### src/rtl/hazard_pkg.sv
// Shared types and constants for the pipeline hazard controller.
package hazard_pkg;

   // Width of a register index / opcode field in the 5-stage core.
   localparam int REG_W = 5;

   // Opcodes the controller needs to recognise.
   localparam logic [REG_W-1:0] OPC_NOP  = 5'b11111;
   localparam logic [REG_W-1:0] OPC_LOAD = 5'b00100;
   localparam logic [REG_W-1:0] OPC_JUMP = 5'b01000;

   // Controller states; the encoding is visible on state_o.
   typedef enum logic [1:0] {
      ST_RUN      = 2'd0,
      ST_LU_STALL = 2'd1,
      ST_MEM_WAIT = 2'd2,
      ST_REDIRECT = 2'd3
   } hz_state_t;

   // Pipeline control bundle driven every cycle.
   typedef struct packed {
      logic pc_en;
      logic ifid_en;
      logic ifid_flush;
      logic idex_flush;
      logic exmem_en;
   } hz_ctrl_t;

   // Control patterns: {pc_en, ifid_en, ifid_flush, idex_flush, exmem_en}.
   // Flush cases keep ifid_en high; the flush takes precedence in the register.
   localparam hz_ctrl_t CTRL_RUN    = '{1'b1, 1'b1, 1'b0, 1'b0, 1'b1};
   localparam hz_ctrl_t CTRL_RESET  = '{1'b0, 1'b0, 1'b1, 1'b1, 1'b0};
   localparam hz_ctrl_t CTRL_HOLD   = '{1'b0, 1'b0, 1'b0, 1'b0, 1'b0};
   localparam hz_ctrl_t CTRL_BRANCH = '{1'b1, 1'b1, 1'b1, 1'b1, 1'b1};
   localparam hz_ctrl_t CTRL_LU     = '{1'b0, 1'b0, 1'b0, 1'b1, 1'b1};
   localparam hz_ctrl_t CTRL_FLUSH1 = '{1'b1, 1'b1, 1'b1, 1'b0, 1'b1};

endpackage

### src/rtl/hazard_load_use_det.sv
// Load-use detector: a load in EX whose destination feeds the instruction in ID.
module hazard_load_use_det
   import hazard_pkg::*;
#(
   parameter logic [REG_W-1:0] NOP_OPCODE  = OPC_NOP,
   parameter logic [REG_W-1:0] LOAD_OPCODE = OPC_LOAD
) (
   input  logic [REG_W-1:0] id_opcode,
   input  logic [REG_W-1:0] id_rs,
   input  logic [REG_W-1:0] id_rt,
   input  logic [REG_W-1:0] ex_opcode,
   input  logic [REG_W-1:0] ex_rt,
   output logic             load_use
);

   // r0 is hard-wired zero, so a load targeting it never creates a dependency.
   assign load_use = (ex_opcode == LOAD_OPCODE) &&
                     (ex_rt != '0) &&
                     ((ex_rt == id_rs) || (ex_rt == id_rt)) &&
                     (id_opcode != NOP_OPCODE);

endmodule

### src/rtl/hazard_ctrl.sv
// Pipeline hazard controller: stalls, flushes and memory-wait holds for the
// 5-stage core. Optional performance counters are enabled by defining
// HAZARD_PERF_CNT_EN (adds stall_cycles and flush_count outputs).
//
// Memory handshake: mem_req marks the cycle the MEM stage starts an access;
// mem_ack marks completion. An ack in the request cycle means no wait at all;
// otherwise the pipeline is held until the first cycle mem_ack is high.
module hazard_ctrl
   import hazard_pkg::*;
#(
   parameter logic [REG_W-1:0] NOP_OPCODE  = OPC_NOP,
   parameter logic [REG_W-1:0] LOAD_OPCODE = OPC_LOAD,
   parameter logic [REG_W-1:0] JUMP_OPCODE = OPC_JUMP,
   parameter int               LU_STALL    = 1,
   parameter int               MEM_TIMEOUT = 16
) (
   input  logic             clk,
   input  logic             Reset,
   input  logic [REG_W-1:0] id_opcode,
   input  logic [REG_W-1:0] id_rs,
   input  logic [REG_W-1:0] id_rt,
   input  logic [REG_W-1:0] ex_opcode,
   input  logic [REG_W-1:0] ex_rt,
   input  logic             ex_branch_taken,
   input  logic             mem_req,
   input  logic             mem_ack,
   output logic             pc_en,
   output logic             ifid_en,
   output logic             ifid_flush,
   output logic             idex_flush,
   output logic             exmem_en,
   output logic             mem_err,
   output logic [1:0]       state_o
`ifdef HAZARD_PERF_CNT_EN
  ,output logic [31:0]      stall_cycles,
   output logic [31:0]      flush_count
`endif
);

   localparam int              TMO_W    = (MEM_TIMEOUT > 1) ? $clog2(MEM_TIMEOUT) : 1;
   localparam logic [TMO_W-1:0] TMO_LAST = TMO_W'(MEM_TIMEOUT - 1);
   localparam logic [TMO_W-1:0] TMO_ONE  = TMO_W'(1);
   localparam logic [1:0]       LU_INIT  = 2'(LU_STALL - 1);

   hz_state_t        state_q, state_d;
   logic [1:0]       lu_cnt_q, lu_cnt_d;
   logic [TMO_W-1:0] tmo_cnt_q, tmo_cnt_d;
   logic             mem_err_q, mem_err_d;
   hz_ctrl_t         ctrl;
   logic             load_use;
   logic             mem_stall;

   hazard_load_use_det #(
      .NOP_OPCODE  (NOP_OPCODE),
      .LOAD_OPCODE (LOAD_OPCODE)
   ) u_lu_det (
      .id_opcode (id_opcode),
      .id_rs     (id_rs),
      .id_rt     (id_rt),
      .ex_opcode (ex_opcode),
      .ex_rt     (ex_rt),
      .load_use  (load_use)
   );

   assign mem_stall = mem_req & ~mem_ack;

   // Next-state and pipeline control; Reset forces the safe control pattern.
   always_comb begin
      state_d   = state_q;
      lu_cnt_d  = lu_cnt_q;
      tmo_cnt_d = tmo_cnt_q;
      mem_err_d = mem_err_q;
      ctrl      = CTRL_RUN;
      if (Reset) begin
         ctrl = CTRL_RESET;
      end else begin
         unique case (state_q)
            ST_RUN: begin
               if (mem_stall) begin
                  ctrl      = CTRL_HOLD;
                  state_d   = ST_MEM_WAIT;
                  tmo_cnt_d = '0;
               end else if (ex_branch_taken) begin
                  ctrl    = CTRL_BRANCH;
                  state_d = ST_REDIRECT;
               end else if (load_use) begin
                  ctrl = CTRL_LU;
                  // A single-cycle stall resolves itself: next cycle EX holds a bubble.
                  if (LU_STALL > 1) begin
                     state_d  = ST_LU_STALL;
                     lu_cnt_d = LU_INIT;
                  end
               end else if (id_opcode == JUMP_OPCODE) begin
                  ctrl = CTRL_FLUSH1;
               end
            end
            ST_LU_STALL: begin
               if (mem_stall) begin
                  // The memory wait takes over; lu_cnt is kept and resumed after the ack.
                  ctrl      = CTRL_HOLD;
                  state_d   = ST_MEM_WAIT;
                  tmo_cnt_d = '0;
               end else begin
                  ctrl = CTRL_LU;
                  if (lu_cnt_q <= 2'd1) begin
                     lu_cnt_d = 2'd0;
                     state_d  = ST_RUN;
                  end else begin
                     lu_cnt_d = lu_cnt_q - 2'd1;
                  end
               end
            end
            ST_MEM_WAIT: begin
               // EX is frozen here, so a taken branch is simply seen again later.
               ctrl = CTRL_HOLD;
               if (tmo_cnt_q != '1) begin
                  tmo_cnt_d = tmo_cnt_q + TMO_ONE;
               end
               if (mem_ack) begin
                  state_d = (lu_cnt_q != 2'd0) ? ST_LU_STALL : ST_RUN;
               end else if (tmo_cnt_q == TMO_LAST) begin
                  // Abandon the wait; a pending load-use stall is dropped with it.
                  mem_err_d = 1'b1;
                  lu_cnt_d  = 2'd0;
                  state_d   = ST_RUN;
               end
            end
            ST_REDIRECT: begin
               // Squash the wrong-path fetch made during the redirect cycle.
               ctrl    = CTRL_FLUSH1;
               state_d = ST_RUN;
            end
            default: begin
               state_d = ST_RUN;
            end
         endcase
      end
   end

   // State, counters and sticky error register.
   always_ff @(posedge clk) begin
      if (Reset) begin
         state_q   <= ST_RUN;
         lu_cnt_q  <= 2'd0;
         tmo_cnt_q <= '0;
         mem_err_q <= 1'b0;
      end else begin
         state_q   <= state_d;
         lu_cnt_q  <= lu_cnt_d;
         tmo_cnt_q <= tmo_cnt_d;
         mem_err_q <= mem_err_d;
      end
   end

   assign pc_en      = ctrl.pc_en;
   assign ifid_en    = ctrl.ifid_en;
   assign ifid_flush = ctrl.ifid_flush;
   assign idex_flush = ctrl.idex_flush;
   assign exmem_en   = ctrl.exmem_en;
   assign mem_err    = mem_err_q;
   assign state_o    = state_q;

`ifdef HAZARD_PERF_CNT_EN
   // Free-running stall and IF/ID flush counters; both wrap naturally.
   always_ff @(posedge clk) begin
      if (Reset) begin
         stall_cycles <= 32'd0;
         flush_count  <= 32'd0;
      end else begin
         if (!ctrl.pc_en) begin
            stall_cycles <= stall_cycles + 32'd1;
         end
         if (ctrl.ifid_flush) begin
            flush_count <= flush_count + 32'd1;
         end
      end
   end
`endif

endmodule

### config.mk
export PLATFORM = ihp-sg13g2
export DESIGN_NAME = hazard_ctrl
export DESIGN_NICKNAME = d
export VERILOG_FILES = /design/src/rtl/hazard_pkg.sv /design/src/rtl/hazard_load_use_det.sv /design/src/rtl/hazard_ctrl.sv
export SDC_FILE = /design/constraint.sdc
export NUM_CORES = 1
export LEC_CHECK = 0
export BUFFER_PORTS_ARGS = -buffer_cell sg13g2_buf_2
export CORE_AREA = 25 25 88 91
export DETAILED_ROUTE_END_ITERATION = 8
export DIE_AREA = 0 0 113 116
export SYNTH_ARGS = -nofsm -noshare
export SYNTH_HDL_FRONTEND = slang
export SYNTH_SLANG_ARGS = --single-unit
### constraint.sdc
create_clock -name clk -period 1.19 [get_ports clk]
set_input_delay 0.119 -clock clk [delete_from_list [all_inputs] [get_ports clk]]
set_output_delay 0.119 -clock clk [all_outputs]
set_load 0.01 [all_outputs]
==> results of run 1 <==
==> registers in the layout, summed over array words and instances, names as in the netlist <==
signal	cells
mem_err	1
tmo_cnt_q	4
lu_cnt_q	2
state_o	2
==> final timing paths <==
kind / from / endpoint / cells past startpoint
max reg2reg: tmo_cnt_q[1]$_SDFFE_PP0P_ / lu_cnt_q[0]$_SDFFE_PP0P_ / 5
min reg2reg: tmo_cnt_q[3]$_SDFFE_PP0P_ / tmo_cnt_q[3]$_SDFFE_PP0P_ / 2
max: state_o[1]$_SDFFE_PP0P_ / pc_en / 5
min: Reset / tmo_cnt_q[0]$_SDFFE_PP0P_ / 2
==> layer usage <==
layer,global-route usage,share of wire,vias up
Metal1,-,-,407
Metal2,0.0591,0.39,310
Metal3,0.0705,0.60,7
Metal4,0,0.0071,0
Metal5,0,0,-
==> layout make-up <==
cell class / count / area share
Clock buffer: 3 / 0.0160
Sequential cell: 9 / 0.260
Clock inverter: 1 / 0.00321
Timing Repair Buffer: 41 / 0.215
Tie cell: 9 / 0.0385
Inverter: 5 / 0.0160
Multi-Input combinational cell: 71 / 0.451
==> power groups by stage <==
stage	Sequential, mW	Clock (mW)	Combinational [mW]
5_1_grt	0.428	0.132	0.165
2_1_floorplan	0.434	0	0.0830
3_3_place_gp	0.434	0	0.148
6_report	0.427	0.115	0.149
4_1_cts	0.427	0.120	0.150
3_5_place_dp	0.434	0	0.150
==> cell families (layout without fill, tap and decap cells) <==
| family | after synthesis | in the layout | synth area share |
|---|---|---|---|
| other | 1 | 9 | 0.00567 |
| xor gates and xnor gates | 12 | 12 | 0.136 |
| DFF | 9 | 9 | 0.345 |
| and+or+nand+nor | 42 | 42 | 0.314 |
| AOI/OAI and AO/OA | 16 | 16 | 0.135 |
| muxes | 1 | 1 | 0.0142 |
| buffers and inverters | 8 | 50 | 0.0511 |
==> worst max-delay path, cell delays in order (launching register included) <==
cell and delay [ns]:
dfrbpq_1 0.24, buf_1 0.14, a21o_1 0.12, nor4_1 0.04, nor3_1 0.15, buf_2 0.13
==> layout by cell type (no fill, tap or decap) <==
master / n
a21oi_2: 2
nor3_2: 1
nor2b_1: 1
dfrbpq_1: 9
a221oi_1: 1
a21oi_1: 4
o21ai_1: 4
tiehi: 9
nor3_1: 7
xnor2_1: 1
xor2_1: 11
or3_1: 1
nor4_1: 3
a21o_1: 1
mux2_1: 1
nand2b_1: 3
nand4_1: 2
nor2_1: 13
inv_1: 6
buf_1: 4
nand2_1: 2
nor2b_2: 3
buf_2: 40
nand3b_1: 1
nor2_2: 1
a22oi_1: 4
or4_1: 2
nand3_1: 2
==> stage by stage <==
stage | power (mW) | hold slack [ns] | worst slack, ns
2_1_floorplan | 0.517 | 0.247 | 0.250
3_3_place_gp | 0.581 | 0.283 | 0.190
3_5_place_dp | 0.584 | 0.290 | 0.143
4_1_cts | 0.698 | 0.131 | 0.0904
5_1_grt | 0.725 | 0.135 | 0.00484
6_report | 0.692 | 0.131 | 0.104
==> flow_metrics.env, run 1 <==
export IMPL_run_status="complete, no violations"
export IMPL_p_int_uw=550
export IMPL_die_area_sq_mm=0.0131
export IMPL_clkSlewWorstSetupHoldPaths_ns=0.06
export IMPL_num_nets_final=170
export IMPL_detailed_place_hpwl_microns=2770
export IMPL_core_region_area_sq_mm=0.00401
export IMPL_route_final_wire_length_microns=3110
export IMPL_critical_path_peak_fanout=6
export IMPL_cts_setup_buffers=0
export IMPL_cts_hold_buffers=0
export IMPL_postSynthCellCount=89
export IMPL_rsz0062_at_grt="no"
export IMPL_post_route_cells_drive_above_1_share=0.338
export IMPL_final_fill_count=268
export IMPL_clk_insertion_delay_late_ns=0.16
export IMPL_timing_critical_path_from_type="flip-flop"
export IMPL_root_buffer="buf_2"
export IMPL_timing_reg2reg_setup_slack_ns=0.18
export IMPL_timing_setup_critical_path_class="flip-flop to primary output"
export IMPL_utilization=0.423
export IMPL_antenna_found_initial=0
export IMPL_die_height_microns=116
export IMPL_number_of_buffers_added_by_the_clock_tree_synthesis_step=3
export IMPL_multiInputGateArea_sq_um=766
export IMPL_dp_cells=135
export IMPL_drv_cap=0
export IMPL_yosysWarnings=1
export IMPL_groute_usage_overall=0.0329
export IMPL_largest_area_contributor_in_the_netlist="dfrbpq_1"
export IMPL_synth_top_cells_by_count="13 x nor2_1, 11 x xor2_1, 9 x dfrbpq_1, 7 x nor3_1, 5 x inv_1"
export IMPL_die_x_microns=113
export IMPL_netlist_area_leader_share=0.345
export IMPL_ant_nets=0
export IMPL_finalMaxSlewViolations=0
export IMPL_tapCellCount=0
export IMPL_pwr_density_cell_mw_per_mm2=408
export IMPL_port_buffers=37
export IMPL_netlist_area_sq_mm=0.00128
export IMPL_p_switching_uw=142
export IMPL_wl_metal4_microns=22
export IMPL_fin_worst_skew_ns=0.00681
export IMPL_gp_routability_congestion=0.572
export IMPL_maxClockFrequency_mhz=920
export IMPL_comb_power_share=0.216
export IMPL_n_antenna_cell=0
export IMPL_routedLengthmetal2_microns=1220
export IMPL_power_frac_clock=0.166
export IMPL_worst_ir_drop_vdd_mv=1.17
export IMPL_drt_first_pass_iters=4
export IMPL_row_count=17
export IMPL_yosys_cell_types_count=28
export IMPL_ys_seq_elements=9
export IMPL_crit_path_arrival_time_ns=0.97
export IMPL_min_period_over_period=0.913
export IMPL_tritoncts_clock_tree="done"
export IMPL_ioPinCount=38
export IMPL_worst_hold_path_type="primary input to flip-flop"
export IMPL_clock_h_tree_levels=1
export IMPL_yosysSeqAreaShare=0.345
export IMPL_synth_top_cells_by_area="dfrbpq_1 34%, xor2_1 12%, nor2_1 7.4%"
export IMPL_initial_utilization=0.319
export IMPL_synthToLayoutAreaGrowth_pct=32.6
export IMPL_swShare=0.205
export IMPL_routed_wire_length_per_instance_microns=22.4
export IMPL_timing_hold_violations_final=0
export IMPL_timing_final_setup_violations=0
export IMPL_area_after_dpl_sq_mm=0.00166
export IMPL_setup_tns_ns=0
export IMPL_syn_area_per_cell_sq_um=14.4
export IMPL_cts_resized=0
export IMPL_sequential_cell_fraction_of_total_power=0.618
export IMPL_synth_most_common_cell="nor2_1"
export IMPL_detailroute_via_count=724
export IMPL_total_leakage_power_nw=149
export IMPL_drc_marker_count_from_the_first_detailed_route_iteration=42
export IMPL_largest_net_degree_at_the_start_of_global_routing=8
export IMPL_ctsLongestPathBuffers=2
export IMPL_timing_slew_headroom=0.923
export IMPL_tritoncts_num_sinks=9
export IMPL_worst_pin_slew_ns=0.193
export IMPL_seqCellArea_sq_um=441
export IMPL_vias_cell=5.21
export IMPL_synth_top_flop_cell="dfrbpq_1"
export IMPL_overflow=0
export IMPL_final_period_minus_worst_setup_slack_ns=1.09
export IMPL_worstSetupEndpointType="primary output"
export IMPL_remaining_drc_errors=0
export IMPL_via_count_of_the_first_global_routing_pass=770
export IMPL_routed_wl_metal3_microns=1870
export IMPL_grt_first_pass_wirelength_microns=4720
export IMPL_fanout_violations=0
export IMPL_final_design_area_no_fill_sq_mm=0.00170
export IMPL_cp_required_ns=1.07
export IMPL_finalNonFillerCells=139
Note: power is estimated with default switching activity, not from simulation.
==> inputs of run 2 (changes only) <==
- ABC_AREA: not set -> 1
- BUFFER_PORTS_ARGS: -buffer_cell sg13g2_buf_2 -> not set
- DONT_BUFFER_PORTS: not set -> 1
==> flow_metrics.env, run 2 <==
export IMPL_die_height_microns=116
export IMPL_ys_seq_elements=9
export IMPL_route_final_wire_length_microns=3040
export IMPL_yosysWarnings=1
export IMPL_syn_area_per_cell_sq_um=12.2
export IMPL_critical_path_peak_fanout=7
export IMPL_final_fill_count=269
export IMPL_most_common_layout_cells="17 x nand2_1, 14 x nor2_1, 12 x nor3_1"
export IMPL_biggest_cell_delay_along_the_critical_path_ns=0.28
export IMPL_largest_reg_flops=4
export IMPL_drc_marker_count_from_the_first_detailed_route_iteration=22
export IMPL_synth_top_flop_cell="dfrbpq_1"
export IMPL_largest_net_degree_at_the_start_of_global_routing=11
export IMPL_mostFrequentLayoutCell="nand2_1"
export IMPL_pwr_density_cell_mw_per_mm2=544
export IMPL_netlist_area_leader_share=0.329
export IMPL_regToRegStartpoint="state_o[0]$_SDFFE_PP0P_"
export IMPL_number_of_buffers_added_by_the_clock_tree_synthesis_step=3
export IMPL_antenna_found_initial=0
export IMPL_worst_ir_drop_vdd_mv=11.8
export IMPL_setup_slack_ns=0.120
export IMPL_detailroute_via_count=680
export IMPL_worstSetupEndpointType="primary output"
export IMPL_gp_routability_congestion=0.518
export IMPL_remaining_drc_errors=0
export IMPL_rsz0062_at_grt="no"
export IMPL_finalMaxSlewViolations=0
export IMPL_maxClockFrequency_mhz=935
export IMPL_ctsLongestPathBuffers=2
export IMPL_yosysSeqAreaShare=0.329
export IMPL_timing_hold_violations_final=0
export IMPL_timing_critical_path_from_type="flip-flop"
export IMPL_initial_utilization=0.334
export IMPL_dp_cells=117
export IMPL_detailed_place_hpwl_microns=2660
export IMPL_routed_wire_length_per_instance_microns=24.5
export IMPL_yosys_cell_types_count=24
export IMPL_timing_final_setup_violations=0
export IMPL_run_status="complete, no violations"
export IMPL_cp_required_ns=1.07
export IMPL_setup_tns_ns=0
export IMPL_core_region_area_sq_mm=0.00401
export IMPL_clk_insertion_delay_late_ns=0.16
export IMPL_die_area_sq_mm=0.0131
export IMPL_tapCellCount=0
export IMPL_root_buffer="buf_2"
export IMPL_tritoncts_num_sinks=9
export IMPL_n_antenna_cell=0
export IMPL_synth_most_common_cell="nand2_1"
export IMPL_row_count=17
export IMPL_final_period_minus_worst_setup_slack_ns=1.07
export IMPL_detailedPlace_worstSlack_ns=0.106
export IMPL_hold_ws_ns=0.0110
export IMPL_fin_worst_skew_ns=0.00398
export IMPL_timing_setup_critical_path_class="flip-flop to primary output"
export IMPL_critical_path_start="state_o[0]$_SDFFE_PP0P_"
export IMPL_via_count_of_the_first_global_routing_pass=634
export IMPL_seqCellArea_sq_um=443
export IMPL_timing_slew_headroom=0.895
export IMPL_num_nets_final=155
export IMPL_drt_first_pass_iters=4
export IMPL_post_route_cells_drive_above_1_share=0.113
export IMPL_synthToLayoutAreaGrowth_pct=8.67
export IMPL_die_x_microns=113
export IMPL_largest_area_contributor_in_the_netlist="dfrbpq_1"
export IMPL_critical_path_slowest_cell="dfrbpq_1"
export IMPL_netlist_area_sq_mm=0.00134
export IMPL_clock_h_tree_levels=1
export IMPL_total_leakage_power_nw=163
export IMPL_ioPinCount=38
export IMPL_largest_register="tmo_cnt_q"
export IMPL_min_period_over_period=0.899
export IMPL_synth_top_cells_by_count="17 x nand2_1, 14 x nor2_1, 12 x nor3_1, 10 x inv_1"
export IMPL_postSynthCellCount=110
export IMPL_multiInputGateArea_sq_um=786
export IMPL_vias_cell=5.48
export IMPL_path_cells="nor3_2 > nand2_1 > a21oi_1"
export IMPL_crit_path_arrival_time_ns=0.95
export IMPL_ant_nets=0
export IMPL_tritoncts_clock_tree="done"
export IMPL_hp_start="Reset"
export IMPL_overflow=0
export IMPL_clkSlewWorstSetupHoldPaths_ns=0.06
export IMPL_fanout_violations=0
export IMPL_drv_cap=0
export IMPL_design_power_total_uw=791
export IMPL_port_buffers=0
export IMPL_worst_pin_slew_ns=0.263
export IMPL_groute_usage_overall=0.0319
export IMPL_finalNonFillerCells=124
export IMPL_worst_hold_path_type="primary input to flip-flop"
export IMPL_synth_top_cells_by_area="dfrbpq_1 33%, nand2_1 9.2%, nor3_1 8.1%"
export IMPL_grt_first_pass_wirelength_microns=4380
[run 2: cell count changes after synthesis, sizes merged, moves of 3 or more]
cell,before,now
nand2,2,18
inv,5,14
xor2,11,3
xnor2,1,7
nor3,8,13
a22oi,4,0
a21oi,6,9
nor2,14,17
nor4,3,0
[run 2: path summary, 6_finish.rpt]
path | to | slack, ns | cells past startpoint
worst min-delay path | state_o[0]$_SDFFE_PP0P_ | 0.01 | 1
worst max register to register | state_o[0]$_SDFFE_PP0P_ | 0.14 | 8
worst min register to register | tmo_cnt_q[3]$_SDFFE_PP0P_ | 0.31 | 2
worst max-delay path | pc_en | 0.12 | 3
[run 2: timing repair]
item | 4_1_cts | 5_1_grt
hold endpoints to repair | 0 | 2
hold buffers | 0 | 1
setup endpoints to repair | 0 | 1
gates resized for setup | 0 | 1
setup buffers | 0 | 2
[run 2: worst max-delay path, delay by kind of cell (launching register included)]
family / cells / cell delay (ns)
DFF: 1 / 0.28
and+or+nand+nor: 2 / 0.29
AOI/OAI and AO/OA: 1 / 0.23
[run 2: power by group]
part / internal, mW / switching [mW] / total [mW]
clock network: 0.0526 / 0.0670 / 0.120
registers: 0.451 / 0.0327 / 0.483
logic: 0.0826 / 0.106 / 0.188
[run 2: kinds of logic (layout without fill, tap and decap cells)]
kind of cell,count (synthesis),in the layout,synth area share
simple gates,62,62,0.397
xor+xnor,10,10,0.108
flops,9,9,0.329
compound gates,12,12,0.0813
other cells,1,9,0.00542
buf+inv,16,22,0.0786
[run 2: per-layer routing]
| layer | global-route usage | vias up | routed length, microns | part of all wire |
|---|---|---|---|---|
| Metal4 | 0 | 0 | 72 | 0.024 |
| Metal2 | 0.0837 | 299 | 1830 | 0.60 |
| Metal1 | - | 373 | - | - |
| Metal5 | 0 | - | 0 | 0 |
| Metal3 | 0.0476 | 8 | 1140 | 0.37 |
[run 2: per-stage QoR]
stage,util,cell area (sq um)
after floorplan,-,1400
after global placement,0.347,1390
after detailed placement,0.347,1390
after CTS,0.355,1420
after global routing,0.363,1460
final,0.363,1460
[run 2: area by class of cell]
class                           count  share of cell area
Multi-Input combinational cell     84               0.540
Sequential cell                     9               0.304
Inverter                           14              0.0623
Tie cell                            9              0.0449
Timing Repair Buffer                4              0.0262
Clock buffer                        3              0.0187
Clock inverter                      1             0.00374
==> inputs of run 3 (changes only) <==
- ABC_AREA: 1 -> not set
==> flow_metrics.env, run 3 (synthesis results as in run 1) <==
export IMPL_run_status="complete, no violations"
export IMPL_clk_insertion_delay_late_ns=0.16
export IMPL_drc_marker_count_from_the_first_detailed_route_iteration=21
export IMPL_grt_first_pass_wirelength_microns=4280
export IMPL_setup_slack_ns=0.119
export IMPL_tritoncts_clock_tree="done"
export IMPL_worstSetupEndpointType="primary output"
export IMPL_crit_path_arrival_time_ns=0.95
export IMPL_dp_cells=98
export IMPL_rsz0062_at_grt="no"
export IMPL_timing_setup_critical_path_class="flip-flop to primary output"
export IMPL_timing_slew_headroom=0.918
export IMPL_hold_ws_ns=0.0177
export IMPL_tapCellCount=0
export IMPL_pwr_density_cell_mw_per_mm2=459
export IMPL_largest_net_degree_at_the_start_of_global_routing=12
export IMPL_utilization=0.353
export IMPL_path_depth=5
export IMPL_groute_usage_overall=0.0310
export IMPL_routedLengthmetal2_microns=1300
export IMPL_drv_cap=0
export IMPL_critical_path_peak_fanout=5
export IMPL_finalNonFillerCells=105
export IMPL_most_common_layout_cells="12 x nor2_1, 11 x xor2_1, 9 x tiehi"
export IMPL_final_period_minus_worst_setup_slack_ns=1.07
export IMPL_initial_utilization=0.319
export IMPL_die_area_sq_mm=0.0131
export IMPL_ant_nets=0
export IMPL_timing_critical_path_buf_inv=2
export IMPL_largest_reg_flops=4
export IMPL_largest_register="tmo_cnt_q"
export IMPL_final_fill_count=269
export IMPL_detailroute_via_count=620
export IMPL_detailedPlace_worstSlack_ns=0.210
export IMPL_ioPinCount=38
export IMPL_path_cells="buf_1 > a21o_1 > nor4_1 > nor3_1 > buf_1"
export IMPL_row_count=17
export IMPL_port_buffers=0
export IMPL_synthToLayoutAreaGrowth_pct=10.8
export IMPL_crit_top_cell="buf_1"
export IMPL_hold_path_depth=1
export IMPL_routed_wl_metal3_microns=1700
export IMPL_worst_hold_path_type="primary input to flip-flop"
export IMPL_top_delay_family_on_crit_path="buffers and inverters"
export IMPL_remaining_drc_errors=0
export IMPL_vias_cell=5.90
export IMPL_maxClockFrequency_mhz=933
export IMPL_drt_first_pass_iters=2
export IMPL_detailed_place_hpwl_microns=2600
export IMPL_antenna_found_initial=0
export IMPL_gp_routability_congestion=0.620
export IMPL_overflow=0
export IMPL_fin_worst_skew_ns=0.00199
export IMPL_tritoncts_num_sinks=9
export IMPL_critical_path_slowest_cell="dfrbpq_1"
export IMPL_worst_ir_drop_vdd_mv=1.56
export IMPL_worst_pin_slew_ns=0.207
export IMPL_ctsLongestPathBuffers=2
export IMPL_die_x_microns=113
export IMPL_timing_final_setup_violations=0
export IMPL_setup_tns_ns=0
export IMPL_die_height_microns=116
export IMPL_routed_wire_length_per_instance_microns=28.7
export IMPL_num_nets_final=136
export IMPL_timing_hold_violations_final=0
export IMPL_root_buffer="buf_2"
export IMPL_biggest_cell_delay_along_the_critical_path_ns=0.24
export IMPL_timing_reg2reg_worst_path_depth=5
export IMPL_clkSlewWorstSetupHoldPaths_ns=0.05
export IMPL_wl_metal4_microns=3
export IMPL_core_region_area_sq_mm=0.00401
export IMPL_via_count_of_the_first_global_routing_pass=614
export IMPL_clock_h_tree_levels=1
export IMPL_n_antenna_cell=0
export IMPL_timing_critical_path_from_type="flip-flop"
export IMPL_fanout_violations=0
export IMPL_total_leakage_power_nw=165
export IMPL_min_period_over_period=0.900
export IMPL_post_route_cells_drive_above_1_share=0.124
export IMPL_route_final_wire_length_microns=3010
export IMPL_mostFrequentLayoutCell="nor2_1"
export IMPL_route_top_layer_used="Metal4"
export IMPL_number_of_buffers_added_by_the_clock_tree_synthesis_step=3
export IMPL_cp_required_ns=1.07
export IMPL_finalMaxSlewViolations=0
run 3: cell count changes in the layout (fill, tap and decap cells not counted), sizes merged, moves of 2 or more:
cell	delta
nand2	-16
inv	-9
xor2	+8
xnor2	-6
nor3	-5
a22oi	+4
a21oi	-3
nor2	-3
nor4	+3
and2	-2
dlygate4sd3	+2
or4	+2
run 3: final timing paths:
check | slack (ns) | from | to
worst max-delay path | 0.12 | state_o[1]$_SDFFE_PP0P_ | pc_en
worst min-delay path | 0.02 | Reset | state_o[1]$_SDFFE_PP0P_
worst max register to register | 0.19 | tmo_cnt_q[1]$_SDFFE_PP0P_ | lu_cnt_q[0]$_SDFFE_PP0P_
worst min register to register | 0.30 | tmo_cnt_q[3]$_SDFFE_PP0P_ | tmo_cnt_q[3]$_SDFFE_PP0P_
run 3: metal layers:
| layer | vias to the layer above | track usage |
|---|---|---|
| Metal2 | 280 | 0.0608 |
| Metal4 | 0 | 0 |
| Metal3 | 2 | 0.0624 |
| Metal1 | 338 | - |
| Metal5 | - | 0 |
run 3: through the flow:
step	total power, mW	cell area [sq um]
finish	0.650	1420
CTS	0.647	1360
global route	0.682	1420
floorplan	0.517	1340
detailed placement	0.531	1330
global placement	0.528	1330
run 3: cell type report:
type / count / area, sq um / share of cell area
Multi-Input combinational cell: 71 / 769 / 0.543
Sequential cell: 9 / 443 / 0.312
Timing Repair Buffer: 7 / 79.8 / 0.0563
Tie cell: 9 / 65.3 / 0.0461
Clock buffer: 3 / 27.2 / 0.0192
Inverter: 5 / 27.2 / 0.0192
Clock inverter: 1 / 5.44 / 0.00384
run 3: where the power goes:
group | internal [mW] | switching, mW
Clock | 0.0525 | 0.0640
Combinational | 0.0505 | 0.0538
Sequential | 0.420 | 0.00828
Total | 0.524 | 0.126
run 3: worst reg2reg max path: cells and delay by family (launching register included):
family,cells,stage delay (ns)
AND/OR/NAND/NOR,3,0.54
flip-flops,1,0.23
AO/OA/AOI/OAI,2,0.12
run 3: repair_timing:
action                                  CTS  global route
endpoints found under the setup margin    0             3
endpoints found under the hold margin     0             2
setup buffers                             0             0
resized for setup                         0             3
hold buffers                              0             3
